**src/rtl/bmp_loader.sv**
```systemverilog
`default_nettype none
// ============================================================================
// Module      : bmp_loader
// Description : Streams a 24x64 bitmap from word memory into a packed register
//               and hands it to the downstream bitmap ALU with a write pulse.
// Revision    : 1.0 - initial release
// ============================================================================
module bmp_loader (
    input  logic          clk,
    input  logic          rst_n,
    input  logic          start,
    input  logic [15:0]   baseaddr,
    input  logic          alubusy,
    output logic          rd_en,
    output logic [15:0]   rd_addr,
    input  logic [23:0]   rd_data,
    output logic [1535:0] bmpout,
    output logic          wren,
    output logic          busy,
    output logic          done
);

    localparam logic [2:0]  c_ST_IDLE  = 3'd0;
    localparam logic [2:0]  c_ST_FETCH = 3'd1;
    localparam logic [2:0]  c_ST_LAST  = 3'd2;
    localparam logic [2:0]  c_ST_WAIT  = 3'd3;
    localparam logic [2:0]  c_ST_WRITE = 3'd4;
    localparam logic [5:0]  c_LAST_ROW = 6'd63;
    localparam logic [10:0] c_ROW_W    = 11'd24;

    logic [2:0]    r_state;
    logic [5:0]    r_row;
    logic [15:0]   r_base;
    logic          r_rd_en;
    logic [15:0]   r_rd_addr;
    logic          r_cap_vld;
    logic [5:0]    r_cap_row;
    logic [1535:0] r_bmp;
    logic          r_wren;
    logic          r_done;

    logic [5:0]    w_row_inc;
    logic [15:0]   w_next_addr;
    logic [10:0]   w_cap_lsb;

    assign w_row_inc   = r_row + 6'd1;
    assign w_next_addr = r_base + {10'd0, w_row_inc};
    assign w_cap_lsb   = {5'd0, r_cap_row} * c_ROW_W;

    always_ff @(posedge clk) begin
        if (!rst_n) begin
            r_state   <= c_ST_IDLE;
            r_row     <= 6'd0;
            r_base    <= 16'd0;
            r_rd_en   <= 1'b0;
            r_rd_addr <= 16'd0;
            r_wren    <= 1'b0;
            r_done    <= 1'b0;
        end else begin
            case (r_state)
                c_ST_IDLE: begin
                    r_wren <= 1'b0;
                    r_done <= 1'b0;
                    if (start) begin
                        r_base    <= baseaddr;
                        r_row     <= 6'd0;
                        r_rd_en   <= 1'b1;
                        r_rd_addr <= baseaddr;
                        r_state   <= c_ST_FETCH;
                    end
                end
                c_ST_FETCH: begin
                    // r_row is the row whose address is on rd_addr this cycle
                    if (r_row == c_LAST_ROW) begin
                        r_rd_en <= 1'b0;
                        r_state <= c_ST_LAST;
                    end else begin
                        r_row     <= w_row_inc;
                        r_rd_addr <= w_next_addr;
                    end
                end
                c_ST_LAST: begin
                    r_state <= c_ST_WAIT;
                end
                c_ST_WAIT: begin
                    if (!alubusy) begin
                        r_wren  <= 1'b1;
                        r_done  <= 1'b1;
                        r_state <= c_ST_WRITE;
                    end
                end
                c_ST_WRITE: begin
                    r_wren  <= 1'b0;
                    r_done  <= 1'b0;
                    r_state <= c_ST_IDLE;
                end
                default: begin
                    r_rd_en <= 1'b0;
                    r_wren  <= 1'b0;
                    r_done  <= 1'b0;
                    r_state <= c_ST_IDLE;
                end
            endcase
        end
    end

    // Read data lags its strobe by one cycle; the row tag travels alongside it
    always_ff @(posedge clk) begin
        if (!rst_n) begin
            r_cap_vld <= 1'b0;
            r_cap_row <= 6'd0;
            r_bmp     <= '0;
        end else begin
            r_cap_vld <= r_rd_en;
            r_cap_row <= r_row;
            if (r_cap_vld) begin
                r_bmp[w_cap_lsb +: 24] <= rd_data;
            end
        end
    end

    assign rd_en   = r_rd_en;
    assign rd_addr = r_rd_addr;
    assign bmpout  = r_bmp;
    assign wren    = r_wren;
    assign done    = r_done;
    assign busy    = (r_state != c_ST_IDLE);

endmodule
`default_nettype wire

```
**config.mk**
```make
export PLATFORM = ihp-sg13g2
export DESIGN_NAME = bmp_loader
export DESIGN_NICKNAME = d
export VERILOG_FILES = /design/src/rtl/bmp_loader.sv
export SDC_FILE = /design/constraint.sdc
export NUM_CORES = 2
export LEC_CHECK = 0
export BUFFER_PORTS_ARGS = -buffer_cell sg13g2_buf_4
export CORE_MARGIN = 35
export CORE_UTILIZATION = 30
export DETAILED_ROUTE_END_ITERATION = 10
export HOLD_SLACK_MARGIN = 0.02
export PLACE_DENSITY = 0.53
export SYNTH_ARGS = -nofsm -noshare
export SYNTH_HDL_FRONTEND = slang
export SYNTH_SLANG_ARGS = --single-unit
export TNS_END_PERCENT = 1
```
**constraint.sdc**
```tcl
create_clock -name clk -period 2.79 [get_ports clk]
set_input_delay 0.4185 -clock clk [delete_from_list [all_inputs] [get_ports clk]]
set_output_delay 0.4185 -clock clk [all_outputs]
set_load 0.02 [all_outputs]
```
==> impl_metrics.toml <==
[sta]
tns_ns = 0
fmax_mhz = 368
drv_fanout = 4
rsz0062_at_grt = "true"
report.final.setup_viol = 0
relSlewSlack = 0.589
timing.hold.ws_ns = 0.236
layout_setup_ws_ns = 0.0726
fin_crit_sh = 0.974
finalHoldViolCount = 0
fin_skew_ns = 0.0299
worstMarginPinSlew_ns = 1.03
slew_violations = 0
period_minus_slack_ns = 2.72

[yosys]
yosys-top-cells-area = "dfrbpq_1 (57%), a21oi_1 (5.9%), nor2_1 (5.3%)"
syn_area_sq_um = 137000
syn_avg_cell_area_sq_um = 17.0
syn_inst = 8063
ys_ff_latch = 1586
synthDistinctLibCells = 43
yosysSeqAreaShare = 0.568
yosysTopAreaCell = "dfrbpq_1"
synth_common_cells = "dfrbpq_1 (1,586), nor2_1 (994), a21oi_1 (889)"
yosysMostFrequentCell = "dfrbpq_1"
ys.flop_type = "dfrbpq_1"
yosysWarnings = 1
synth_top_area_share = 0.568

[setup_path]
cp.arrival_ns = 3.05
cp.required_ns = 3.12
start_kind = "flop"
critical_path_class = "reg -> reg"
critPathMaxFanout = 8
cpLargestDelayFamily = "simple AND/OR/NAND/NOR gates"
path_buf_inv = 4
crit_path_cell_trace = "buf_1 -> nand2b_1 -> nor2_1 -> nand2_1 -> nand3_1 -> nand3_1 -> buf_2 -> or2_2 -> buf_8 -> buf_1 -> nand2b_1 -> a21oi_1"
worstSetupEndpointType = "flop"
critPathSlowestCell = "nand3_1"
max_stage_delay_ns = 0.51

[layout]
fin_cells = 11900
syn_to_final_growth_pct = 35.1
drive_above_1_share = 0.184
final_area_sq_um = 185000
final_nets = 11900

[clock_network]
clk_latency_ns = 0.49
clock_tree.root_cell = "buf_16"
clkSinkCount = 1586
cts_buffers = 248
clk_pin_slew_ns = 0.03
h-tree-depth = 5
clock_path_buffers = 4
cts_tree = "built"

[detailed_routing]
drc_errors = 0
drtAntennaViolNets = 0
vias = 70500
routedWlPerCell_um = 51.7
finalWirelength_mm = 614
drt_first_pass_iters = 5
drtIter0Drc = 5701
vias_per_cell = 5.94

[die]
die-area_sq_um = 556000
start_util = 0.303
ios = 1600
die_x_um = 745
core_area_sq_um = 452000
tap_cells = 0
num_rows = 177
die_h_um = 745

[status]
violations = "fanout limit"
status = "finished, violations left"

[worst_hold_path]
hold_class = "in -> reg"

[power_and_ir_drop]
peakVddDrop_uv = 10800
leakage_nw = 17800
p_per_area_nw_per_um2 = 291

[global_routing]
grt_max_degree = 17
grt.total_usage = 0.136
grt_pass1_wl_mm = 779
antenna_found_initial = 32
grt_pass1_vias = 68500
gr-total-overflow = 0

[placed_design]
dpl_cell_area_sq_um = 173000
dp.cells = 11600
hpwl_mm = 513
dp_slack_ns = -0.126
gp_congestion = 0.618
io_buffers = 1599

[flow_run]
drv_cap = 0
flip-flops by register name, indices dropped and copies added, names as in the netlist:
name       count
rd_addr       16
bmpout      1536
r_cap_row      6
done           1
r_cap_vld      1
r_row          6
r_base        16
r_state        3
rd_en          1
path summary, 6_finish.rpt:
kind	slack, ns	end	depth (start not counted)	from
min	0.24	bmpout[1]	5	rd_data[1]
min reg2reg	0.29	bmpout[144]	2	bmpout[144]
max reg2reg	0.07	bmpout[1494]	12	r_cap_row[1]
max	0.07	bmpout[1494]	12	r_cap_row[1]
cells by family (layout without fill, tap and decap cells):
| logic type | count (synthesis) | count (layout) | share of synthesized area |
|---|---|---|---|
| DFF | 1586 | 1586 | 0.568 |
| buffers and inverters | 983 | 3180 | 0.0712 |
| AOI/OAI and AO/OA | 1183 | 1183 | 0.0809 |
| other | 1 | 1606 | 0.0000530 |
| muxes | 203 | 203 | 0.0269 |
| and+or+nand+nor | 4086 | 4086 | 0.251 |
| xor gates and xnor gates | 21 | 21 | 0.00223 |
cell usage in the layout (no fill, tap or decap), drive strengths merged, types with 11 or more instances in the layout:
| cell | count |
|---|---|
| nand2b | 532 |
| a22oi | 66 |
| or3 | 31 |
| nor2b | 402 |
| and2 | 444 |
| xnor2 | 19 |
| a21oi | 894 |
| nor4 | 31 |
| buf | 3105 |
| o21ai | 175 |
| or4 | 17 |
| a21o | 40 |
| tiehi | 1586 |
| nor3 | 697 |
| nand2 | 810 |
| nor2 | 998 |
| nand3 | 42 |
| nand4 | 21 |
| inv | 48 |
| dfrbpq | 1586 |
| dlygate4sd3 | 27 |
| mux2 | 203 |
| antennanp | 20 |
| nand3b | 11 |
| or2 | 34 |
cell type report:
cell class	count	area [sq um]
antenna	20	109
clock buffer	256	11600
clock inverter	1	5.44
fill	27900	267000
inverter	47	269
multi-input combinational	5493	49500
sequential	1586	77700
tie	1586	11500
timing repair buffer	2876	34100
layer usage:
metal	vias to the layer above	track usage	wire length, um
Metal5	-	0.00222	3770
Metal3	2640	0.234	290000
Metal2	34200	0.302	287000
Metal1	33500	-	-
Metal4	146	0.0130	33200
worst register-to-register path, delay by kind of cell (launching register included):
kind	cells	stage delay, ns
AOI/OAI and AO/OA	1	0.08
buffers and inverters	4	0.70
and+or+nand+nor	7	1.51
DFF	1	0.28
repair_timing:
action | CTS | global route
endpoints found under the hold margin | 23 | 5
hold buffers | 22 | 5
setup buffers | 0 | 3
resized for setup | 4 | 33
pin swaps | 0 | 6
setup endpoints to repair | 22 | 303
power breakdown:
part | internal [mW] | switching [mW] | total [mW]
registers | 30.9 | 0.0557 | 31.0
logic | 0.457 | 1.54 | 2.00
clock network | 13.4 | 7.53 | 20.9
total | 44.7 | 9.13 | 53.9
per-stage QoR:
| stage | utilization | power, mW |
|---|---|---|
| 6_report | 0.409 | 53.9 |
| 5_1_grt | 0.409 | 54.9 |
| 4_1_cts | 0.408 | 53.8 |
| 3_5_place_dp | 0.382 | 33.1 |
| 3_3_place_gp | 0.382 | 33.1 |
| 2_1_floorplan | - | 32.2 |
No activity file was read; power rests on OpenSTA's default activity.
